The PDK used here is ASAP7 with modified .lib files: the timing, capacitance and power values were changed, while the .lef, .gds and wire RC files are unchanged. All results below are for the modified .lib, and differ from what the original PDK gives.

[config.mk]
export PLATFORM = asap7
export DESIGN_NAME = cpu_stage_sequencer
export DESIGN_NICKNAME = d
export VERILOG_FILES = /design/src/rtl/cpu_seq_pkg.sv /design/src/rtl/cpu_seq_mem_mux.sv /design/src/rtl/cpu_stage_sequencer.sv
export SDC_FILE = /design/constraint.sdc
export NUM_CORES = 1
export LEC_CHECK = 0
export ABC_AREA = 1
export BUFFER_PORTS_ARGS = -buffer_cell BUFx3_ASAP7_75t_R
export CORE_MARGIN = 2
export CORE_UTILIZATION = 53
export CORNER = TC
export CTS_CLUSTER_DIAMETER = 30
export DETAILED_ROUTE_END_ITERATION = 8
export GPL_ROUTABILITY_DRIVEN = 1
export PLACE_DENSITY = 0.88
export SETUP_SLACK_MARGIN = 20.0
export SKIP_LAST_GASP = 1
export SYNTH_ARGS = -nofsm -noshare
export SYNTH_HDL_FRONTEND = slang
export SYNTH_SLANG_ARGS = --single-unit
export TC_NLDM_LIB_FILES = /design/modified/asap7sc7p5t_AO_RVT_TT_nldm_211120.lib /design/modified/asap7sc7p5t_INVBUF_RVT_TT_nldm_220122.lib /design/modified/asap7sc7p5t_OA_RVT_TT_nldm_211120.lib /design/modified/asap7sc7p5t_SIMPLE_RVT_TT_nldm_211120.lib /design/modified/asap7sc7p5t_SEQ_RVT_TT_nldm_220123.lib
[constraint.sdc]
# times in ps, capacitances in fF
create_clock -name CLOCK_50 -period 760 [get_ports CLOCK_50]
set_input_delay 152 -clock CLOCK_50 [delete_from_list [all_inputs] [get_ports CLOCK_50]]
set_output_delay 152 -clock CLOCK_50 [all_outputs]
set_load 2 [all_outputs]
[src/rtl/cpu_seq_pkg.sv]
// Shared types and default constants for the CPU stage sequencer.
package cpu_seq_pkg;

  // Encoding is visible on state_dbg, so the values are fixed.
  typedef enum logic [2:0] {
    StIdle    = 3'd0,
    StFetch   = 3'd1,
    StDecode  = 3'd2,
    StExecute = 3'd3,
    StResult  = 3'd4,
    StDone    = 3'd7
  } state_e;

  localparam int unsigned DefAddrW      = 11;
  localparam int unsigned DefDataW      = 32;
  localparam int unsigned DefPcW        = 32;
  localparam int unsigned DefExecCycles = 1;
  localparam int unsigned DefResetPc    = 0;
  localparam int unsigned DefCntW       = 16;
  localparam int unsigned DefWdogCycles = 255;
  localparam int unsigned ExecCntW      = 4;

endpackage

[src/rtl/cpu_seq_mem_mux.sv]
// State-selected shared memory-port multiplexer: fetch address in FETCH,
// result write in RESULT, all zero otherwise.
module cpu_seq_mem_mux
  import cpu_seq_pkg::*;
#(
  parameter int unsigned AddrW = DefAddrW,
  parameter int unsigned DataW = DefDataW
) (
  input  state_e             state_i,
  input  logic [AddrW-1:0]   fi_addr_i,
  input  logic [AddrW-1:0]   rm_addr_i,
  input  logic [DataW-1:0]   rm_wdata_i,
  input  logic               rm_we_i,
  output logic [AddrW-1:0]   address_o,
  output logic [DataW-1:0]   data_write_o,
  output logic               write_enable_o
);

  always_comb begin
    address_o      = '0;
    data_write_o   = '0;
    write_enable_o = 1'b0;
    case (state_i)
      StFetch: address_o = fi_addr_i;
      StResult: begin
        address_o      = rm_addr_i;
        data_write_o   = rm_wdata_i;
        write_enable_o = rm_we_i;
      end
      default: ;
    endcase
  end

endmodule

[src/rtl/cpu_stage_sequencer.sv]
// Fetch/decode/execute/result sequencer driving a shared memory port.
// Optional handshake watchdog is enabled by defining CPU_SEQ_WATCHDOG_EN.
module cpu_stage_sequencer
  import cpu_seq_pkg::*;
#(
  parameter int unsigned ADDR_W      = DefAddrW,
  parameter int unsigned DATA_W      = DefDataW,
  parameter int unsigned PC_W        = DefPcW,
  parameter int unsigned EXEC_CYCLES = DefExecCycles,
  parameter int unsigned RESET_PC    = DefResetPc,
  parameter int unsigned CNT_W       = DefCntW
`ifdef CPU_SEQ_WATCHDOG_EN
  ,
  parameter int unsigned WDOG_CYCLES = DefWdogCycles
`endif
) (
  input  logic              CLOCK_50,
  input  logic              resetIn,
  input  logic              enable,
  output logic              acknowledge,
  input  logic              run_mode,
  input  logic              bp_en,
  input  logic [PC_W-1:0]   bp_addr,
  output logic              fi_en,
  input  logic              fi_ack,
  input  logic [ADDR_W-1:0] fi_addr,
  output logic              rm_en,
  input  logic              rm_ack,
  input  logic [ADDR_W-1:0] rm_addr,
  input  logic [DATA_W-1:0] rm_wdata,
  input  logic              rm_we,
  input  logic [PC_W-1:0]   rm_pc_next,
  input  logic              exit_code,
  output logic              ir_load,
  output logic [ADDR_W-1:0] address,
  output logic [DATA_W-1:0] dataWrite,
  output logic              writeEnable,
  output logic [PC_W-1:0]   pc,
  output logic [CNT_W-1:0]  instr_count,
  output logic [2:0]        state_dbg,
  output logic              err,
  output logic              exited
);

  state_e              state_q, state_d;
  logic [PC_W-1:0]     pc_q, pc_d;
  logic [CNT_W-1:0]    cnt_q, cnt_d;
  logic [ExecCntW-1:0] exec_q, exec_d;
  logic                exited_q, exited_d;
  logic                err_q, err_d;

`ifdef CPU_SEQ_WATCHDOG_EN
  localparam int unsigned WdogW = $clog2(WDOG_CYCLES + 1);
  logic [WdogW-1:0] wdog_q, wdog_d;
  logic             wdog_expired;
  assign wdog_expired = (wdog_q == WdogW'(WDOG_CYCLES - 1));
`endif

  always_comb begin
    state_d  = state_q;
    pc_d     = pc_q;
    cnt_d    = cnt_q;
    exec_d   = exec_q;
    exited_d = exited_q;
    err_d    = err_q;
`ifdef CPU_SEQ_WATCHDOG_EN
    wdog_d   = '0;
`endif
    case (state_q)
      StIdle: begin
        if (enable) begin
          state_d  = StFetch;
          exited_d = 1'b0;
          err_d    = 1'b0;
        end
      end
      StFetch: begin
        if (fi_ack) begin
          state_d = StDecode;
        end
`ifdef CPU_SEQ_WATCHDOG_EN
        else if (wdog_expired) begin
          state_d = StDone;
          err_d   = 1'b1;
        end else begin
          wdog_d = wdog_q + 1'b1;
        end
`endif
      end
      StDecode: begin
        if (exit_code) begin
          state_d  = StDone;
          pc_d     = PC_W'(RESET_PC);
          exited_d = 1'b1;
        end else begin
          state_d = StExecute;
          exec_d  = ExecCntW'(EXEC_CYCLES - 1);
        end
      end
      StExecute: begin
        if (exec_q == '0) state_d = StResult;
        else              exec_d  = exec_q - 1'b1;
      end
      StResult: begin
        if (rm_ack) begin
          pc_d = rm_pc_next;
          if (cnt_q != '1) cnt_d = cnt_q + 1'b1;
          if (run_mode && !(bp_en && (rm_pc_next == bp_addr))) state_d = StFetch;
          else                                                state_d = StDone;
        end
`ifdef CPU_SEQ_WATCHDOG_EN
        else if (wdog_expired) begin
          state_d = StDone;
          err_d   = 1'b1;
        end else begin
          wdog_d = wdog_q + 1'b1;
        end
`endif
      end
      StDone: begin
        if (!enable) state_d = StIdle;
      end
      default: state_d = StIdle;
    endcase
  end

  always_ff @(posedge CLOCK_50 or negedge resetIn) begin
    if (!resetIn) begin
      state_q  <= StIdle;
      pc_q     <= PC_W'(RESET_PC);
      cnt_q    <= '0;
      exec_q   <= '0;
      exited_q <= 1'b0;
      err_q    <= 1'b0;
`ifdef CPU_SEQ_WATCHDOG_EN
      wdog_q   <= '0;
`endif
    end else begin
      state_q  <= state_d;
      pc_q     <= pc_d;
      cnt_q    <= cnt_d;
      exec_q   <= exec_d;
      exited_q <= exited_d;
      err_q    <= err_d;
`ifdef CPU_SEQ_WATCHDOG_EN
      wdog_q   <= wdog_d;
`endif
    end
  end

  assign fi_en       = (state_q == StFetch);
  assign ir_load     = (state_q == StFetch);
  assign rm_en       = (state_q == StResult);
  assign acknowledge = (state_q == StDone);
  assign state_dbg   = state_q;
  assign pc          = pc_q;
  assign instr_count = cnt_q;
  assign exited      = exited_q;
`ifdef CPU_SEQ_WATCHDOG_EN
  assign err         = err_q;
`else
  // No watchdog: err can never be raised.
  assign err         = 1'b0;
`endif

  cpu_seq_mem_mux #(
    .AddrW(ADDR_W),
    .DataW(DATA_W)
  ) u_mem_mux (
    .state_i       (state_q),
    .fi_addr_i     (fi_addr),
    .rm_addr_i     (rm_addr),
    .rm_wdata_i    (rm_wdata),
    .rm_we_i       (rm_we),
    .address_o     (address),
    .data_write_o  (dataWrite),
    .write_enable_o(writeEnable)
  );

endmodule

[asap7_excerpts/config.mk]
# Excerpt of asap7/config.mk
# A value set with ?= is a default, which the design's own settings replace.
export DONT_USE_CELLS          = *x1p*_ASAP7* *xp*_ASAP7*
export DONT_USE_CELLS          += SDF* ICG*
export MIN_ROUTING_LAYER       ?= M2
export MIN_CLK_ROUTING_LAYER   ?= M4
export MAX_ROUTING_LAYER       ?= M7
[asap7_excerpts/tech.lef]
# Excerpt of asap7/lef/asap7_tech_1x_201209.lef
LAYER M1
  TYPE ROUTING ;
  DIRECTION VERTICAL ;
  PITCH 0.036 ;
  WIDTH 0.018 ;
END M1
LAYER M2
  TYPE ROUTING ;
  DIRECTION HORIZONTAL ;
  WIDTH 0.018 ;
  PITCH 0.045 0.036 ;
END M2
LAYER M3
  TYPE ROUTING ;
  DIRECTION VERTICAL ;
  PITCH 0.036 ;
  WIDTH 0.018 ;
END M3
LAYER M4
  TYPE ROUTING ;
  DIRECTION HORIZONTAL ;
  PITCH 0.048 ;
  WIDTH 0.024 ;
END M4
LAYER M5
  TYPE ROUTING ;
  DIRECTION VERTICAL ;
  PITCH 0.048 ;
  WIDTH 0.024 ;
END M5
LAYER M6
  TYPE ROUTING ;
  DIRECTION HORIZONTAL ;
  PITCH 0.064 ;
  WIDTH 0.032 ;
END M6
LAYER M7
  TYPE ROUTING ;
  DIRECTION VERTICAL ;
  PITCH 0.064 ;
  WIDTH 0.032 ;
  TYPE ROUTING ;
  DIRECTION VERTICAL ;
END M7
# Excerpt of asap7/lef/asap7sc7p5t_28_R_1x_220121a.lef
SITE asap7sc7p5t
  CLASS CORE ;
  SIZE 0.054 BY 0.270 ;
END asap7sc7p5t
[asap7_excerpts/setRC.tcl]
# Excerpt of asap7/setRC.tcl
# kohm/um and fF/um, for estimates until the routed wires are extracted.
set_layer_rc -layer M2 -resistance 4.62311E-02 -capacitance 1.84542E-01
set_layer_rc -layer M3 -resistance 3.63251E-02 -capacitance 1.53955E-01
set_layer_rc -layer M4 -resistance 2.03083E-02 -capacitance 1.89434E-01
set_layer_rc -layer M5 -resistance 1.93005E-02 -capacitance 1.71593E-01
set_layer_rc -layer M6 -resistance 1.18619E-02 -capacitance 1.76146E-01
set_layer_rc -layer M7 -resistance 1.25311E-02 -capacitance 1.47030E-01
set_wire_rc -signal -resistance 3.23151E-02 -capacitance 1.73323E-01
set_wire_rc -clock -resistance 5.13971E-02 -capacitance 1.44549E-01
[asap7_excerpts/modified/cells.lib]
/* Modified .lib (not the original ASAP7 values) */
/* An excerpt, not the whole library; the values are the modified ones that the flow read. Cells:
   for some kinds of gate, the type with the most instances after synthesis (run 1). It also covers
   part of the worst setup path after synthesis (run 1). Delay tables are given for some arcs of
   that path, cut to the rows and columns near its slews and loads. Where several tables fit an
   arc's edges, the slowest sets its delay; tables that set no delay on this path are left out. The
   other tables are samples, cut to their first index points. Units and nominal conditions, the same
   in each file, are given once. Other cells, attributes and tables are omitted. */
/* /design/modified/asap7sc7p5t_AO_RVT_TT_nldm_211120.lib (modified) */
library (asap7sc7p5t_AO_RVT_TT_nldm_211120) {
  delay_model : table_lookup;
  capacitive_load_unit (1,ff);
  leakage_power_unit : "1pW";
  time_unit : "1ps";
  voltage_unit : "1V";
  nom_voltage : 0.7;
  lu_table_template (delay_template_7x7_x1) {
    variable_1 : input_net_transition;
    variable_2 : total_output_net_capacitance;
  }
  cell (AOI21x1_ASAP7_75t_R) {
    area : 0.11664;
    leakage_power () {
      value : 224.717;
    }
    pin (Y) {
      direction : output;
      function : "(!A1 * !B) + (!A2 * !B)";
    }
    pin (A1) {
      direction : input;
      capacitance : 0.789889;
      rise_capacitance : 0.780169;
      fall_capacitance : 0.789889;
    }
    pin (A2) {
      direction : input;
      capacitance : 0.683935;
      rise_capacitance : 0.683935;
      fall_capacitance : 0.68335;
    }
    pin (B) {
      direction : input;
      capacitance : 0.805403;
      rise_capacitance : 0.805403;
      fall_capacitance : 0.804004;
    }
  }
  cell (AOI22x1_ASAP7_75t_R) {
    area : 0.1458;
    pin (Y) {
      direction : output;
      function : "(!A1 * !B1) + (!A1 * !B2) + (!A2 * !B1) + (!A2 * !B2)";
      timing () {
        related_pin : "B2";
        timing_sense : negative_unate;
        timing_type : combinational;
        when : "(!A1 * A2 * B1)";
        cell_rise (delay_template_7x7_x1) {
          index_1 ("40, 80, 160");
          index_2 ("0.72, 1.44");
          values ( \
            "25.796, 30.4859", \
            "32.6482, 38.6612", \
            "42.0699, 49.9376" \
          );
        }
      }
    }
    pin (A1) {
      direction : input;
      capacitance : 0.760587;
      rise_capacitance : 0.760587;
      fall_capacitance : 0.74812;
    }
    pin (A2) {
      direction : input;
      capacitance : 0.855884;
      rise_capacitance : 0.855841;
      fall_capacitance : 0.855884;
    }
    pin (B1) {
      direction : input;
      capacitance : 0.693993;
      rise_capacitance : 0.693993;
      fall_capacitance : 0.693324;
    }
    pin (B2) {
      direction : input;
      capacitance : 0.796158;
      rise_capacitance : 0.786211;
      fall_capacitance : 0.796158;
    }
  }
}
/* /design/modified/asap7sc7p5t_INVBUF_RVT_TT_nldm_220122.lib (modified) */
library (asap7sc7p5t_INVBUF_RVT_TT_nldm_211120) {
  lu_table_template (delay_template_7x7_x1) {
    variable_1 : input_net_transition;
    variable_2 : total_output_net_capacitance;
  }
  power_lut_template (power_template_7x7_x1) {
    variable_1 : input_transition_time;
    variable_2 : total_output_net_capacitance;
  }
  cell (BUFx2_ASAP7_75t_R) {
    area : 0.0729;
    leakage_power () {
      value : 332.879;
    }
    pin (Y) {
      direction : output;
      function : "A";
      timing () {
        related_pin : "A";
        timing_sense : positive_unate;
        timing_type : combinational;
        cell_fall (delay_template_7x7_x1) {
          index_1 ("20, 40, 80");
          index_2 ("1.44, 2.88, 5.76");
          values ( \
            "38.1349, 42.9106, 51.2248", \
            "48.4341, 53.4746, 61.9291", \
            "62.641, 68.0715, 76.9613" \
          );
        }
      }
    }
    pin (A) {
      direction : input;
      capacitance : 0.400709;
      rise_capacitance : 0.400709;
      fall_capacitance : 0.400672;
    }
  }
  cell (BUFx3_ASAP7_75t_R) {
    area : 0.08748;
    pin (Y) {
      direction : output;
      function : "A";
      timing () {
        related_pin : "A";
        timing_sense : positive_unate;
        timing_type : combinational;
        cell_fall (delay_template_7x7_x1) {
          index_1 ("20, 40");
          index_2 ("5.76, 11.52");
          values ( \
            "44.7565, 55.1618", \
            "55.0686, 65.7845" \
          );
        }
      }
    }
    pin (A) {
      direction : input;
      capacitance : 0.472193;
      rise_capacitance : 0.472193;
      fall_capacitance : 0.472174;
    }
  }
  cell (INVx1_ASAP7_75t_R) {
    area : 0.04374;
    leakage_power () {
      value : 109.48;
    }
    pin (Y) {
      direction : output;
      function : "!A";
      timing () {
        related_pin : "A";
        timing_sense : negative_unate;
        timing_type : combinational;
        cell_fall (delay_template_7x7_x1) {
          index_1 ("20, 40, 80, 160");
          index_2 ("0.72, 1.44, 2.88, 5.76");
          values ( \
            "11.2178, 14.8455, 20.4259, 30.7437", \
            "14.7286, 19.7831, 27.2874, 38.9044", \
            "19.2668, 26.3269, 36.8482, 52.3282", \
            "24.9955, 34.6752, 49.2457, 70.7384" \
          );
        }
      }
      internal_power () {
        related_pin : "A";
        rise_power (power_template_7x7_x1) {
          index_1 ("5, 10");
          index_2 ("0.72, 1.44, 2.88");
          values ( \
            "0.106987, 0.109786, 0.111677", \
            "0.102289, 0.104929, 0.105738" \
          );
        }
      }
    }
    pin (A) {
      direction : input;
      capacitance : 0.43395;
      rise_capacitance : 0.43395;
      fall_capacitance : 0.433753;
    }
  }
}
/* /design/modified/asap7sc7p5t_OA_RVT_TT_nldm_211120.lib (modified) */
library (asap7sc7p5t_OA_RVT_TT_nldm_211120) {
  lu_table_template (delay_template_7x7_x1) {
    variable_1 : input_net_transition;
    variable_2 : total_output_net_capacitance;
  }
  cell (OA21x2_ASAP7_75t_R) {
    area : 0.10206;
    leakage_power () {
      value : 451.668;
    }
    pin (Y) {
      direction : output;
      function : "(A1 * B) + (A2 * B)";
      timing () {
        related_pin : "A1";
        timing_sense : positive_unate;
        timing_type : combinational;
        cell_rise (delay_template_7x7_x1) {
          index_1 ("5, 10");
          index_2 ("1.44, 2.88, 5.76");
          values ( \
            "40.387, 47.4484, 59.7045", \
            "43.2991, 50.3556, 62.5966" \
          );
        }
      }
    }
    pin (A1) {
      direction : input;
      capacitance : 0.482575;
      rise_capacitance : 0.476016;
      fall_capacitance : 0.482575;
    }
    pin (A2) {
      direction : input;
      capacitance : 0.508855;
      rise_capacitance : 0.508014;
      fall_capacitance : 0.508855;
    }
    pin (B) {
      direction : input;
      capacitance : 0.498209;
      rise_capacitance : 0.498209;
      fall_capacitance : 0.491647;
    }
  }
}
/* /design/modified/asap7sc7p5t_SIMPLE_RVT_TT_nldm_211120.lib (modified) */
library (asap7sc7p5t_SIMPLE_RVT_TT_nldm_211120) {
  lu_table_template (delay_template_7x7_x1) {
    variable_1 : input_net_transition;
    variable_2 : total_output_net_capacitance;
  }
  power_lut_template (power_template_7x7_x1) {
    variable_1 : input_transition_time;
    variable_2 : total_output_net_capacitance;
  }
  cell (AND3x1_ASAP7_75t_R) {
    area : 0.08748;
    leakage_power () {
      value : 208.573;
    }
    pin (Y) {
      direction : output;
      function : "(A * B * C)";
      timing () {
        related_pin : "A";
        timing_sense : positive_unate;
        timing_type : combinational;
        cell_rise (delay_template_7x7_x1) {
          index_1 ("5, 10");
          index_2 ("0.72, 1.44");
          values ( \
            "43.5874, 51.1143", \
            "46.166, 53.7871" \
          );
        }
      }
      internal_power () {
        related_pin : "C";
        rise_power (power_template_7x7_x1) {
          index_1 ("5, 10");
          index_2 ("0.72, 1.44");
          values ( \
            "0.0721123, 0.075258", \
            "0.069741, 0.0727425" \
          );
        }
      }
    }
    pin (A) {
      direction : input;
      capacitance : 0.412828;
      rise_capacitance : 0.412371;
      fall_capacitance : 0.412828;
    }
    pin (B) {
      direction : input;
      capacitance : 0.387111;
      rise_capacitance : 0.387111;
      fall_capacitance : 0.378771;
    }
    pin (C) {
      direction : input;
      capacitance : 0.386603;
      rise_capacitance : 0.386603;
      fall_capacitance : 0.377494;
    }
  }
  cell (NAND2x1_ASAP7_75t_R) {
    area : 0.08748;
    leakage_power () {
      value : 195.244;
    }
    pin (Y) {
      direction : output;
      function : "(!A) + (!B)";
      timing () {
        related_pin : "B";
        timing_sense : negative_unate;
        timing_type : combinational;
        cell_rise (delay_template_7x7_x1) {
          index_1 ("10, 20, 40");
          index_2 ("0.72, 1.44");
          values ( \
            "16.5641, 21.4648", \
            "21.6927, 27.3512", \
            "28.9747, 36.695" \
          );
        }
      }
    }
    pin (A) {
      direction : input;
      capacitance : 0.881263;
      rise_capacitance : 0.881263;
      fall_capacitance : 0.849034;
    }
    pin (B) {
      direction : input;
      capacitance : 0.881395;
      rise_capacitance : 0.88007;
      fall_capacitance : 0.881395;
    }
  }
  cell (NOR2x1_ASAP7_75t_R) {
    area : 0.08748;
    leakage_power () {
      value : 205.157;
    }
    pin (Y) {
      direction : output;
      function : "(!A * !B)";
      timing () {
        related_pin : "A";
        timing_sense : negative_unate;
        timing_type : combinational;
        cell_rise (delay_template_7x7_x1) {
          index_1 ("5, 10");
          index_2 ("0.72, 1.44, 2.88");
          values ( \
            "19.5619, 25.4754, 37.1251", \
            "22.7311, 28.6913, 40.4015" \
          );
        }
      }
    }
    pin (A) {
      direction : input;
      capacitance : 0.89121;
      rise_capacitance : 0.857731;
      fall_capacitance : 0.89121;
    }
    pin (B) {
      direction : input;
      capacitance : 0.90529;
      rise_capacitance : 0.90529;
      fall_capacitance : 0.903092;
    }
  }
  cell (OR3x1_ASAP7_75t_R) {
    area : 0.08748;
    leakage_power () {
      value : 175.84;
    }
    pin (Y) {
      direction : output;
      function : "(A) + (B) + (C)";
      timing () {
        related_pin : "A";
        timing_sense : positive_unate;
        timing_type : combinational;
        cell_rise (delay_template_7x7_x1) {
          index_1 ("5, 10");
          index_2 ("0.72, 1.44, 2.88");
          values ( \
            "20.8884, 25.693, 34.8237", \
            "23.5192, 28.3148, 37.4599" \
          );
        }
      }
    }
    pin (A) {
      direction : input;
      capacitance : 0.544188;
      rise_capacitance : 0.544188;
      fall_capacitance : 0.542259;
    }
    pin (B) {
      direction : input;
      capacitance : 0.508817;
      rise_capacitance : 0.498404;
      fall_capacitance : 0.508817;
    }
    pin (C) {
      direction : input;
      capacitance : 0.50908;
      rise_capacitance : 0.497695;
      fall_capacitance : 0.50908;
    }
  }
  cell (TIEHIx1_ASAP7_75t_R) {
    area : 0.04374;
    leakage_power () {
      value : 1.36786;
    }
    pin (H) {
      direction : output;
      function : "1";
    }
  }
  cell (XOR2x2_ASAP7_75t_R) {
    area : 0.16038;
    leakage_power () {
      value : 454.66;
    }
    pin (Y) {
      direction : output;
      function : "(A * !B) + (!A * B)";
      timing () {
        related_pin : "A";
        timing_sense : positive_unate;
        timing_type : combinational;
        when : "!B";
        cell_rise (delay_template_7x7_x1) {
          index_1 ("5, 10");
          index_2 ("1.44, 2.88");
          values ( \
            "33.3721, 39.0319", \
            "35.1197, 40.7756" \
          );
        }
      }
    }
    pin (A) {
      direction : input;
      capacitance : 0.773503;
      rise_capacitance : 0.704883;
      fall_capacitance : 0.773503;
    }
    pin (B) {
      direction : input;
      capacitance : 0.816506;
      rise_capacitance : 0.816506;
      fall_capacitance : 0.810043;
    }
  }
}
/* /design/modified/asap7sc7p5t_SEQ_RVT_TT_nldm_220123.lib (modified) */
library (asap7sc7p5t_SEQ_RVT_TT_nldm_220123) {
  lu_table_template (delay_template_7x7) {
    variable_1 : input_net_transition;
    variable_2 : total_output_net_capacitance;
  }
  power_lut_template (passive_power_template_7x1) {
    variable_1 : input_transition_time;
  }
  cell (DFFASRHQNx1_ASAP7_75t_R) {
    area : 0.37908;
    leakage_power () {
      value : 579.996;
    }
    pin (QN) {
      direction : output;
      function : "IQN";
      timing () {
        related_pin : "CLK";
        timing_sense : non_unate;
        timing_type : rising_edge;
        cell_fall (delay_template_7x7) {
          index_1 ("5, 10");
          index_2 ("2.88, 5.76");
          values ( \
            "86.0366, 103.226", \
            "88.2501, 105.439" \
          );
        }
      }
    }
    pin (CLK) {
      direction : input;
      capacitance : 0.379577;
      rise_capacitance : 0.379577;
      fall_capacitance : 0.378099;
      internal_power () {
        when : "(!D * !RESETN * !SETN * !QN)";
        rise_power (passive_power_template_7x1) {
          index_1 ("5, 10, 20");
          values ( \
            "0.285705, 0.282596, 0.277374" \
          );
        }
      }
    }
    pin (D) {
      direction : input;
      capacitance : 0.460577;
      rise_capacitance : 0.460577;
      fall_capacitance : 0.458179;
    }
    pin (RESETN) {
      direction : input;
      capacitance : 0.606628;
      rise_capacitance : 0.606628;
      fall_capacitance : 0.604606;
    }
    pin (SETN) {
      direction : input;
      capacitance : 0.885149;
      rise_capacitance : 0.883337;
      fall_capacitance : 0.885149;
    }
    ff (IQN,IQNN) {
      clear : "!SETN";
      clocked_on : "CLK";
      next_state : "!D";
      preset : "!RESETN";
    }
  }
}
Results with the modified .lib:
==> Yosys cells after proc, flatten, opt, wreduce, memory -nomap -nowiden <==
Cells that the tools add are included.
{ "classes": {"n_addsub": 2, "n_eq_ne": 15, "n_mux": 20, "n_reduce_logical": 13} }
{ "ops": {"columns": ["operator", "n"], "rows": [
  ["$mux 32", 3],
  ["$pmux 32 s2", 1],
  ["$eq 32x32->1", 1],
  ["$pmux 11 s2", 1],
  ["$mux 3", 7],
  ["$pmux 3 s6", 1],
  ["$add 16x1->16 const B", 1],
  ["$ne 16x16->1 const B", 1],
  ["$ne 2x2->1 const B", 6],
  ["$reduce_and 3->1", 4],
  ["$mux 4", 2],
  ["$pmux 4 s2", 1],
  ["$eq 3x2->1 const B", 2],
  ["$eq 3x3->1 const B", 2],
  ["$reduce_bool 2->1", 3],
  ["$reduce_and 5->1", 1],
  ["$logic_not 4->1", 1],
  ["$ne 2x1->1 const B", 2],
  ["$sub 4x1->4 const B", 1],
  ["$eq 3x1->1 const B", 1],
  ["$logic_not 3->1", 1],
  ["$mux 1", 3],
  ["$logic_and 1x1->1", 2],
  ["$pmux 1 s2", 1],
  ["$logic_not 1->1", 1]
]} }
{ "word_totals": {"regBits": 56, "input_bits": 127} }

==> Logic depth before layout (Yosys ltp) <==
Gate-level depths: netlist (run 1).
{ "logic_depth": {"depth_word": 7, "mapped_depth": 11, "depth_no_buf": 11} }

==> Cells and area by module <==
Synthesis (run 1) repeated with hierarchy kept, for this count alone.
{ "unflattened": {"cells_unflattened": 569, "hier_area_um2": 71.515} }
{ "modules_own_cells": {"columns": ["mod", "instances", "cells_per_inst", "area_per_inst_um2", "seq_area_each_um2"], "rows": [
  ["cpu_stage_sequencer", 1, 455, 55.987, 21.228],
  ["cpu_seq_mem_mux", 1, 114, 15.528, 0.000]
]} }

==> Worst setup path after synthesis (run 1) <==
No wires, ideal clock.
{ "synth_path": {"kind": "flip-flop to output port", "from": "reg state_q[1], in the netlist state_dbg[1]", "to": "out address[1]", "t_arrival_ps": 379.1, "required_ps": 608.0, "path_slack_ps": 228.9, "path_stages_with_launch": 9, "n_path_buf": 2, "path_cell_list": "DFFASRHQNx1 NAND2x2 INVx1 NAND2x1 INVx1 BUFx2 BUFx3 AOI22x1 INVx1"} }
{ "synth_between": {"elab_chain_cells": 2, "elab_cells_between_ends": 3, "cone_classes": "eq/ne: 2; mux: 1"} }
{ "synth_rtl": {"columns": ["element", "line_no", "source"], "rows": [
  ["from (decl)", "cpu_stage_sequencer.sv:45", "state_e state_q, state_d;"],
  ["from (signal assigned)", "cpu_stage_sequencer.sv:129", "state_q <= StIdle;"],
  ["from (signal assigned)", "cpu_stage_sequencer.sv:139", "state_q <= state_d;"],
  ["$eq 3x3->1", null, null],
  ["via rm_en", "cpu_stage_sequencer.sv:27", "output logic rm_en,"],
  ["$pmux 11 s2", "cpu_seq_mem_mux.sv:23", "case (state_i)"],
  ["to (decl)", "cpu_stage_sequencer.sv:35", "output logic [ADDR_W-1:0] address,"]
]} }
The timed path passes the listed nets, and every way through them passes these cells.

==> Final worst setup path (run 1) <==
{ "layout_path": {"from": "reg state_q[2], in the netlist state_dbg[2]", "to": "out address[0]"} }
{ "layout_between": {"elab_chain_cells": 2, "elab_cells_between_ends": 3, "cone_classes": "eq/ne: 2; mux: 1"} }
{ "layout_rtl": {"columns": ["element", "line_no"], "rows": [
  ["$eq 3x3->1 or $eq 3x1->1 (tied branches)", "cpu_seq_mem_mux.sv:23"],
  ["$pmux 11 s2 *", "cpu_seq_mem_mux.sv:23"]
]} }
Mark *: on every way between the ends. The rest lies on a longest branch, timed or not.

==> Use of the excerpt's cells after synthesis (run 1) <==
{ "synth_cells_by_type": {"columns": ["lib_cell", "n", "area_um2"], "rows": [
  ["INVx1", 143, 6.255],
  ["AND3x1", 72, 6.299],
  ["DFFASRHQNx1", 56, 21.228],
  ["BUFx2", 46, 3.353],
  ["OA21x2", 35, 3.572],
  ["NAND2x1", 33, 2.887],
  ["AOI21x1", 30, 3.499],
  ["XOR2x2", 27, 4.330],
  ["NOR2x1", 19, 1.662],
  ["AOI22x1", 14, 2.041],
  ["OR3x1", 8, 0.700],
  ["BUFx3", 3, 0.262],
  ["TIEHIx1", 1, 0.044],
  ["types not in the excerpt (21)", 72, 7.961],
  ["total", 559, 64.094]
]} }

==> Worst setup path after synthesis (run 1), arc by arc <==
No wires, ideal clock.
{ "synth_path_start": {"kind": "flip-flop to output port", "launch_clock_arrival_ps": 0.0} }
{ "synth_arcs": {"columns": ["lib_cell", "arc", "edge_in_out", "input_slew_ps", "load_fF", "cell_delay_ps"], "rows": [
  ["DFFASRHQNx1", "CLK->QN", "rise->fall", 0.0, 3.60, 88.1],
  ["NAND2x2", "A->Y", "fall->rise", 54.7, 2.40, 44.3],
  ["INVx1", "A->Y", "rise->fall", 45.7, 3.32, 30.5],
  ["NAND2x1", "B->Y", "fall->rise", 35.3, 0.94, 29.5],
  ["INVx1", "A->Y", "rise->fall", 31.5, 3.47, 26.6],
  ["BUFx2", "A->Y", "fall->fall", 32.5, 5.18, 56.2],
  ["BUFx3", "A->Y", "fall->fall", 35.5, 9.17, 59.0],
  ["AOI22x1", "B2->Y", "fall->rise", 40.5, 0.43, 24.0],
  ["INVx1", "A->Y", "rise->fall", 33.0, 2.00, 20.7]
]} }
{ "synth_capture": {"t_arrival_ps": 379.1, "required_ps": 608.0, "path_slack_ps": 228.9} }

Results with the modified .lib:
==> impl_metrics.json, run 1 <==
{
  "run_status": "finished clean",
  "placed_area_um2": 84.1,
  "critical_path.cell_chain": "INVx1 -> OR3x1 -> INVx1 -> AOI22x1 -> INVx1 -> BUFx3",
  "timing_worst_slew_pin_value_ps": 250,
  "length_of_routed_wiring_on_m2_um": 618,
  "drt_wl_total_mm": 1.76,
  "setup.worst_path.start": "state_dbg[2]$_DFFE_PN0P_",
  "diodes": 0,
  "max_cap_viol_count": 0,
  "grt_remaining_overflow": 0,
  "timing.critical_path.slowest_cell_delay_ps": 96,
  "final_min_period_over_clock_period_pct": 88.6,
  "num-fill-cells": 608,
  "cp.depth": 6,
  "power.clock.fraction_pct": 7.4,
  "critical_path.reg2reg.startpoint": "state_dbg[2]$_DFFE_PN0P_",
  "ys_seq_elements": 56,
  "synthXorXnorAreaFrac_pct": 9.51,
  "cp_max_fo": 39,
  "p_seq_share_pct": 32.3,
  "die_h_um": 15.0,
  "most_common_cell_type_on_the_critical_path": "INVx1",
  "fp.dieW_um": 15.0,
  "pin_count_of_the_biggest_net_entering_global_routing": 57,
  "drive_above_1_share_pct": 44.4,
  "cell_area_after_technology_mapping_um2": 64.1,
  "hold_violations": 0,
  "firstDrtPassIters": 4,
  "ys_dominant_reg_cell": "DFFASRHQNx1",
  "insertion_delay_ps": 94,
  "critical_path_buf_inv_count": 4,
  "multi_input_comb_area_um2": 29.9,
  "clkSinkCount": 56,
  "preCtsSetupSlack_ps": 158,
  "tritoncts": "built",
  "detailedRoute.firstIterationViolations": 120,
  "worst_slew_margin_rel_pct": 21.9,
  "cp_slowest_cell": "OR3x1",
  "die_area_um2": 225,
  "finalSetupTns_ps": 0,
  "floorplan.rows": 40,
  "maximum_vdd_drop_mv": 2.78,
  "initial_utilization_pct": 54.4,
  "viasPerCell": 5.92,
  "postLayoutSetupSlackWorst_ps": 86.3,
  "h_tree_level_count": 2,
  "timing.setup.critical_path_class": "register to output pin",
  "final_nets": 919,
  "worst_r2r_endpoint": "state_dbg[1]$_DFFE_PN0P_",
  "m3_length_um": 783,
  "number_of_global_route_vias_before_repair": 4977,
  "yosysSeqAreaShare_pct": 33.1,
  "crit_required_ps": 608,
  "syn_inst": 559,
  "final.setup_skew_ps": 5.81,
  "synth_simple_gate_area_share_pct": 20.6,
  "synth_async_sr_flop_share_pct": 100,
  "power_density_mw_per_mm2": 5490,
  "synth_compound_area_share_pct": 16.6,
  "drv_slew": 0,
  "ys.warnings.count": 1,
  "cp.arrival_ps": 522,
  "tritoncts.num_buffers": 5,
  "finalHoldWorstSlack_ps": 67.1,
  "reg2reg_depth": 9,
  "yosys.cell_types.count": 34,
  "syn_area_per_cell_um2": 0.115,
  "cts_setup_buffers": 0,
  "detail-route-antenna-nets": 0,
  "switching_fraction_of_total_power_pct": 42.6,
  "hold_removal_path_class": "register to register",
  "route.vias.total": 5170,
  "cts.clk_slew.worst_paths_ps": 39,
  "worstSetupEndpoint": "address[0]",
  "grt_first_pass_wirelength_mm": 2.67,
  "detailroute.wirelength.m4_um": 236,
  "static-leakage-power_nw": 168,
  "largest_family_of_logic_cells_by_synthesized_area": "simple AND/OR/NAND/NOR gates",
  "core_region_area_um2": 118,
  "power.share.combinational_pct": 60.4,
  "wire_per_inst_um": 2.02,
  "intPower_uw": 267,
  "drt_drc_violations_left": 0,
  "clock_tree.buffer_depth": 2,
  "switching_power_uw": 198,
  "grt_usage_pct": 9.09,
  "post_layout_inst_area_um2": 84.8,
  "fmax_mhz": 1480,
  "worst_setup_path_start_kind": "register",
  "critical-path-top-delay-family": "buffers and inverters",
  "p_total_uw": 465,
  "post_synth_fa_ha_maj_area_fraction_pct": 0,
  "hpwlAfterDp_mm": 1.51,
  "syn2layout_area_growth_pct": 32.4,
  "worst_reg2reg_setup_slack_ps": 195,
  "io_pins": 228,
  "portBuffers": 226,
  "finalSetupViolations": 0,
  "clock-root-buffer": "BUFx4",
  "place.gp.congestion": 0.556,
  "worst_setup_path_end_kind": "output pin",
  "finalWorstPathRequiredPeriod_ps": 674,
  "layout.area.seq_um2": 21.2,
  "rsz0062_at_grt": "false"
}
## cell type report
| cell class | count | area share [%] |
|---|---|---|
| Sequential cell | 56 | 25.0 |
| Tap cell | 80 | 2.75 |
| Inverter | 172 | 9.47 |
| Tie cell | 57 | 2.94 |
| Clock buffer | 8 | 0.911 |
| Multi-Input combinational cell | 272 | 35.3 |
| Timing Repair Buffer | 228 | 23.6 |
## cells in the mapped netlist (2+ instances only)
| library cell | instances | share of area (%) |
|---|---|---|
| OA21x2 | 35 | 5.6 |
| NOR2x1 | 19 | 2.6 |
| OR2x2 | 2 | 0.27 |
| XNOR2x2 | 11 | 2.8 |
| NAND2x1 | 33 | 4.5 |
| AOI21x1 | 30 | 5.5 |
| INVx2 | 27 | 2.5 |
| BUFx3 | 3 | 0.41 |
| INVx1 | 143 | 9.8 |
| XOR2x2 | 27 | 6.8 |
| NAND2x2 | 3 | 0.68 |
| AND3x1 | 72 | 9.8 |
| BUFx2 | 46 | 5.2 |
| BUFx4f | 2 | 0.36 |
| DFFASRHQNx1 | 56 | 33 |
| BUFx6f | 5 | 1.1 |
| OR3x2 | 3 | 0.48 |
| AOI211x1 | 5 | 1.4 |
| OR3x1 | 8 | 1.1 |
| AOI22x1 | 14 | 3.2 |
| AO21x1 | 2 | 0.27 |
## power groups by stage
stage | clock network [mW] | registers, mW | logic, mW
after global placement | 0 | 0.152 | 0.278
after CTS | 0.0350 | 0.150 | 0.285
after global routing | 0.0369 | 0.152 | 0.299
after floorplan | 0 | 0.148 | 0.210
after detailed placement | 0 | 0.153 | 0.284
final | 0.0342 | 0.150 | 0.281
## layer usage
| layer | global-route usage, % | share of wire [%] |
|---|---|---|
| M2 | 18.3 | 35 |
| M3 | 17.4 | 44 |
| M4 | 4.85 | 13 |
| M5 | 4.20 | 7.0 |
| M6 | 0 | 0 |
| M7 | 0 | 0 |
## registers in the layout (all words and copies together), names as in the netlist
name,count
exec_q,4
exited,1
instr_count,16
pc,32
state_dbg,3
## how the worst min path moves through the flow
stage	start	cells after the start	slack (ps)	endpoint
2_1_floorplan	exec_q[3]$_DFFE_PN0P_	1	66	exec_q[3]$_DFFE_PN0P_
3_3_place_gp	exec_q[3]$_DFFE_PN0P_	1	69	exec_q[3]$_DFFE_PN0P_
3_5_place_dp	exec_q[3]$_DFFE_PN0P_	1	70	exec_q[3]$_DFFE_PN0P_
4_1_cts	exec_q[3]$_DFFE_PN0P_	1	68	exec_q[3]$_DFFE_PN0P_
5_1_grt	exec_q[3]$_DFFE_PN0P_	1	72	exec_q[3]$_DFFE_PN0P_
6_report	exec_q[3]$_DFFE_PN0P_	1	67	exec_q[3]$_DFFE_PN0P_
## what timing repair did
action | 4_1_cts | 5_1_grt
hold buffers | 0 | 0
setup endpoints to repair | 0 | 6
resized for setup | 0 | 1
## stage by stage
| stage | cells | utilization (%) |
|---|---|---|
| 2_1_floorplan | 614 | - |
| 3_3_place_gp | 865 | 71.3 |
| 3_5_place_dp | 865 | 71.3 |
| 4_1_cts | 873 | 72.0 |
| 5_1_grt | 873 | 72.0 |
| 6_report | 873 | 72.0 |
## cells in the final DEF, fill, tap and decap left out, drive strengths merged, types with 2 or more instances in the layout
cell       instances
AOI211             5
BUF              236
OR3               11
XNOR2             11
AOI22             14
TIEHI             56
NOR2              20
DFFASRHQN         56
XOR2              27
NAND2             36
AOI21             30
AND3              72
OA21              35
AO21               2
INV              172
OR2                2
## kinds of logic (layout without fill, tap and decap cells)
group | count (synthesis) | in the layout
simple gates | 145 | 145
flops | 56 | 56
other cells | 2 | 57
compound gates | 89 | 89
buf+inv | 229 | 408
xor+xnor | 38 | 38
Note: power is estimated with default switching activity, not from simulation.
==> run 2, diff against run 1 <==
--- a/config.mk
+++ b/config.mk
@@ -5,14 +5,14 @@
 export SDC_FILE = /design/constraint.sdc
 export NUM_CORES = 1
 export LEC_CHECK = 0
-export ABC_AREA = 1
+export ABC_AREA = 0
 export BUFFER_PORTS_ARGS = -buffer_cell BUFx3_ASAP7_75t_R
 export CORE_MARGIN = 2
-export CORE_UTILIZATION = 53
+export CORE_UTILIZATION = 51
 export CORNER = TC
 export CTS_CLUSTER_DIAMETER = 30
 export DETAILED_ROUTE_END_ITERATION = 8
-export GPL_ROUTABILITY_DRIVEN = 1
+export GPL_ROUTABILITY_DRIVEN = 0
 export PLACE_DENSITY = 0.88
 export SETUP_SLACK_MARGIN = 20.0
 export SKIP_LAST_GASP = 1
Results with the modified .lib:
==> impl_metrics.json, run 2 <==
{
  "maximum_vdd_drop_mv": 2.72,
  "timing.critical_path.slowest_cell_delay_ps": 157,
  "layout_commonest_cell": "BUFx3",
  "ys_seq_elements": 56,
  "detail-route-antenna-nets": 0,
  "synth_async_sr_flop_share_pct": 100,
  "route.vias.total": 4764,
  "post_layout_inst_area_um2": 75.1,
  "cts_setup_buffers": 0,
  "cts.clk_slew.worst_paths_ps": 70,
  "synth_top_cell_area_share_pct": 38.5,
  "initial_utilization_pct": 53.6,
  "final_min_period_over_clock_period_pct": 88.3,
  "crit_required_ps": 608,
  "finalWorstPathRequiredPeriod_ps": 671,
  "max_cap_viol_count": 0,
  "portBuffers": 226,
  "critical_path.cell_chain": "AND3x1 -> BUFx6f -> AND2x2 -> BUFx3",
  "final_nets": 783,
  "clkSinkCount": 56,
  "worst_setup_path_start_kind": "register",
  "detailedRoute.firstIterationViolations": 99,
  "synth_area_leaders": "DFFASRHQNx1 (38%), BUFx2 (8.7%), XNOR2x2 (8.1%)",
  "cp_slowest_cell": "DFFASRHQNx1",
  "cell_area_after_technology_mapping_um2": 55.2,
  "tritoncts.num_buffers": 5,
  "run_status": "finished clean",
  "static-leakage-power_nw": 145,
  "hold_violations": 0,
  "synth.most_common_cell": "INVx1",
  "floorplan.rows": 37,
  "diodes": 0,
  "firstDrtPassIters": 3,
  "io_pins": 228,
  "hold_removal_path_class": "register to register",
  "place_inst": 723,
  "critical-path-top-delay-family": "flip-flops",
  "p_total_uw": 407,
  "final.setup_skew_ps": 10.3,
  "worst_slew_margin_rel_pct": 25.0,
  "power_density_mw_per_mm2": 5420,
  "insertion_delay_ps": 95,
  "syn2layout_area_growth_pct": 36.1,
  "finalSetupViolations": 0,
  "yosys.cell_types.count": 37,
  "pin_count_of_the_biggest_net_entering_global_routing": 67,
  "drv_slew": 0,
  "fp.dieW_um": 14.4,
  "grt_usage_pct": 9.74,
  "number_of_global_route_vias_before_repair": 4439,
  "placed_area_um2": 74.5,
  "viasPerCell": 6.53,
  "syn_inst": 436,
  "syn_area_per_cell_um2": 0.127,
  "timing.setup.critical_path_class": "register to output pin",
  "synth_top_area_cell": "DFFASRHQNx1",
  "cp.arrival_ps": 519,
  "finalSetupTns_ps": 0,
  "grt_remaining_overflow": 0,
  "largest_register_ff_count": 32,
  "clock-root-buffer": "BUFx2",
  "layoutNonFillerInstCount": 730,
  "wire_per_inst_um": 2.37,
  "yosys-top-cells-count": "INVx1 (73), BUFx2 (66), DFFASRHQNx1 (56), AO21x1 (41), AND2x2 (40)",
  "yosysSeqAreaShare_pct": 38.5,
  "die_area_um2": 207,
  "core_region_area_um2": 103,
  "drt_wl_total_mm": 1.73,
  "fmax_mhz": 1490,
  "ctsHoldBuffers": 0,
  "timing_worst_slew_pin_value_ps": 240,
  "worst_setup_path_end_kind": "output pin",
  "most_frequent_cells_in_the_layout": "BUFx3 (226), INVx1 (73), DFFASRHQNx1 (56), TIEHIx1 (56), AO21x1 (41)",
  "grt_first_pass_wirelength_mm": 2.57,
  "ys.warnings.count": 1,
  "critical_path_buf_inv_count": 2,
  "ys_dominant_reg_cell": "DFFASRHQNx1",
  "tritoncts": "built",
  "postLayoutCoreUtil_pct": 72.9,
  "drive_above_1_share_pct": 49.8,
  "h_tree_level_count": 2,
  "cp_max_fo": 66,
  "drt_drc_violations_left": 0,
  "rsz0062_at_grt": "false",
  "clock_tree.buffer_depth": 2,
  "cts_resized": 0,
  "die_h_um": 14.4,
  "hpwlAfterDp_mm": 1.47
}
==> run 2: final timing paths <==
check / from / end / slack (ps) / cells past startpoint
setup / recovery: state_dbg[0]$_DFFE_PN0P_ / dataWrite[27] / 89 / 4
hold reg to reg: exited$_DFFE_PN0P_ / exited$_DFFE_PN0P_ / 74 / 1
setup reg to reg: state_dbg[0]$_DFFE_PN0P_ / instr_count[9]$_DFFE_PN0P_ / 198 / 6
min in group asynchronous: resetIn / pc[31]$_DFFE_PN0P_ / 77 / 1
max in group asynchronous: resetIn / instr_count[0]$_DFFE_PN0P_ / 615 / 1
hold / removal: exited$_DFFE_PN0P_ / exited$_DFFE_PN0P_ / 74 / 1
==> run 2: layout make-up <==
class                           count  area [µm²]
Clock buffer                        7       0.598
Fill cell                         544        27.9
Inverter                           75        3.31
Multi-Input combinational cell    233        25.3
Sequential cell                    56        21.2
Tap cell                           74        2.16
Tie cell                           57        2.49
Timing Repair Buffer              228        20.1
==> run 2: metrics by stage <==
step | hold slack, ps | setup WS (ps)
3_3_place_gp | 75.5 | 206
5_1_grt | 75.9 | 67.4
6_report | 73.5 | 89.0
3_5_place_dp | 75.9 | 200
2_1_floorplan | 71.5 | 202
4_1_cts | 74.5 | 93.3
==> run 2: kinds of logic (layout without fill, tap and decap cells) <==
family	after synthesis	count (layout)	share of synthesized area (%)
DFF	56	56	38.5
other	2	57	0.158
and+or+nand+nor	119	119	20.2
xor gates and xnor gates	32	32	9.40
AOI/OAI and AO/OA	82	82	16.3
buffers and inverters	145	310	15.6
==> run 2: where the power goes <==
part,switching (mW),internal [mW],leakage [nW]
combinational,0.119,0.108,126
clock,0.0228,0.00804,1.50
sequential,0.0216,0.128,17.8
==> run 2: per-layer routing <==
metal | GRT usage, % | vias to the layer above | wire length [µm]
M5 | 5.76 | 0 | 161
M3 | 17.4 | 426 | 731
M7 | 0 | - | 0
M6 | 0 | 0 | 0
M1 | - | 1754 | -
M2 | 18.5 | 2486 | 533
M4 | 6.94 | 98 | 302
==> run 3, diff against run 2 <==
==> constraint.sdc (replaced) <==
# times in ps, capacitances in fF
create_clock -name CLOCK_50 -period 760 [get_ports CLOCK_50]
set_input_delay 38 -clock CLOCK_50 [delete_from_list [all_inputs] [get_ports CLOCK_50]]
set_output_delay 38 -clock CLOCK_50 [all_outputs]
set_load 2 [all_outputs]
Results with the modified .lib:
==> impl_metrics.json, run 3 (same netlist as run 2, synthesis figures left out) <==
{
  "run_status": "finished clean",
  "worst_setup_path_end_kind": "output pin",
  "grt_first_pass_wirelength_mm": 2.66,
  "worst_slew_margin_rel_pct": 40.4,
  "rsz0062_at_grt": "false",
  "hpwlAfterDp_mm": 1.47,
  "drive_above_1_share_pct": 52.8,
  "cts_setup_buffers": 0,
  "number_of_global_route_vias_before_repair": 4640,
  "cts.clk_slew.worst_paths_ps": 74,
  "largest_register_ff_count": 32,
  "maximum_vdd_drop_mv": 3.58,
  "ctsHoldBuffers": 40,
  "cts_resized": 0,
  "syn2layout_area_growth_pct": 42.1,
  "finalSetupViolations": 0,
  "die_area_um2": 207,
  "timing.setup.critical_path_class": "register to output pin",
  "clock_tree.buffer_depth": 2,
  "tritoncts": "built",
  "floorplan.rows": 37,
  "detailedRoute.firstIterationViolations": 124,
  "diodes": 0,
  "crit_required_ps": 722,
  "timing_worst_slew_pin_value_ps": 191,
  "portBuffers": 226,
  "detail-route-antenna-nets": 0,
  "drt_wl_total_mm": 1.80,
  "fmax_mhz": 1730,
  "drv_slew": 0,
  "die_h_um": 14.4,
  "hold_removal_path_class": "input port to register",
  "final_min_period_over_clock_period_pct": 75.9,
  "final.setup_skew_ps": 10.5,
  "final_nets": 823,
  "hold_violations": 0,
  "drt_drc_violations_left": 0,
  "viasPerCell": 6.36,
  "insertion_delay_ps": 96,
  "grt_usage_pct": 10.0,
  "static-leakage-power_nw": 153,
  "cp.arrival_ps": 539,
  "finalSetupTns_ps": 0,
  "route.vias.total": 4904,
  "clkSinkCount": 56,
  "layout_commonest_cell": "BUFx3",
  "clock-root-buffer": "BUFx2",
  "finalWorstPathRequiredPeriod_ps": 577,
  "wire_per_inst_um": 2.33,
  "postLayoutCoreUtil_pct": 76.1,
  "core_region_area_um2": 103,
  "cp_max_fo": 64,
  "worst_setup_path_start_kind": "register",
  "power_density_mw_per_mm2": 5340,
  "h_tree_level_count": 2,
  "firstDrtPassIters": 4,
  "max_cap_viol_count": 0,
  "fp.dieW_um": 14.4,
  "grt_remaining_overflow": 0,
  "io_pins": 228,
  "pin_count_of_the_biggest_net_entering_global_routing": 65,
  "tritoncts.num_buffers": 5,
  "most_frequent_cells_in_the_layout": "BUFx3 (226), INVx1 (73), DFFASRHQNx1 (56), TIEHIx1 (56), BUFx2 (45)",
  "initial_utilization_pct": 53.6
}
run 3: cell count changes in the layout (fill, tap and decap cells not counted), sizes merged:
cell  previous run  this run
BUF            235       274
INV             75        77
run 3: final timing paths:
check | from | endpoint | slack [ps] | cells after the start
max | state_dbg[0]$_DFFE_PN0P_ | dataWrite[18] | 183 | 4
min | run_mode | state_dbg[2]$_DFFE_PN0P_ | 7 | 5
max reg2reg | state_dbg[0]$_DFFE_PN0P_ | instr_count[9]$_DFFE_PN0P_ | 203 | 6
min reg2reg | instr_count[15]$_DFFE_PN0P_ | instr_count[15]$_DFFE_PN0P_ | 83 | 1
max in group asynchronous | resetIn | state_dbg[1]$_DFFE_PN0P_ | 574 | 5
min in group asynchronous | resetIn | pc[0]$_DFFE_PN0P_ | 28 | 4
run 3: critical path, stage by stage, from the launching register on:
cell and delay (ps):
DFFASRHQNx1 158, AND3x1 93, BUFx6f 69, AND2x2 72, BUFx3 36
run 3: where the power goes:
group          total, mW  switching [mW]  internal, mW  leakage, nW
Combinational      0.230           0.120         0.110          133
Sequential         0.150          0.0215         0.128         17.8
Clock             0.0396          0.0245        0.0151         2.96
run 3: routing by layer:
layer / routed length, µm / vias to the layer above / track usage (%)
M1: - / 1834 / -
M2: 573 / 2542 / 19.1
M3: 759 / 420 / 18.1
M4: 295 / 106 / 6.66
M5: 167 / 2 / 5.97
M6: 0 / 0 / 0
M7: 0 / - / 0
run 3: area by class of cell:
type | count | area (µm²)
Timing Repair Buffer | 268 | 23.0
Tap cell | 74 | 2.16
Fill cell | 484 | 24.6
Multi-Input combinational cell | 233 | 25.3
Clock buffer | 6 | 0.802
Sequential cell | 56 | 21.2
Tie cell | 57 | 2.49
Clock inverter | 2 | 0.160
Inverter | 75 | 3.31
run 3: stage by stage:
step / hold WS (ps) / power [mW] / instance area (µm²) / instances / setup WS (ps)
after detailed placement: 75.9 / 0.381 / 74.5 / 723 / 225
after floorplan: 10.9 / 0.322 / 57.6 / 491 / 293
after global placement: 74.9 / 0.376 / 74.5 / 723 / 241
after CTS: 5.07 / 0.422 / 78.4 / 771 / 184
final: 7.42 / 0.419 / 78.4 / 771 / 183
after global routing: 0.227 / 0.438 / 78.4 / 771 / 156
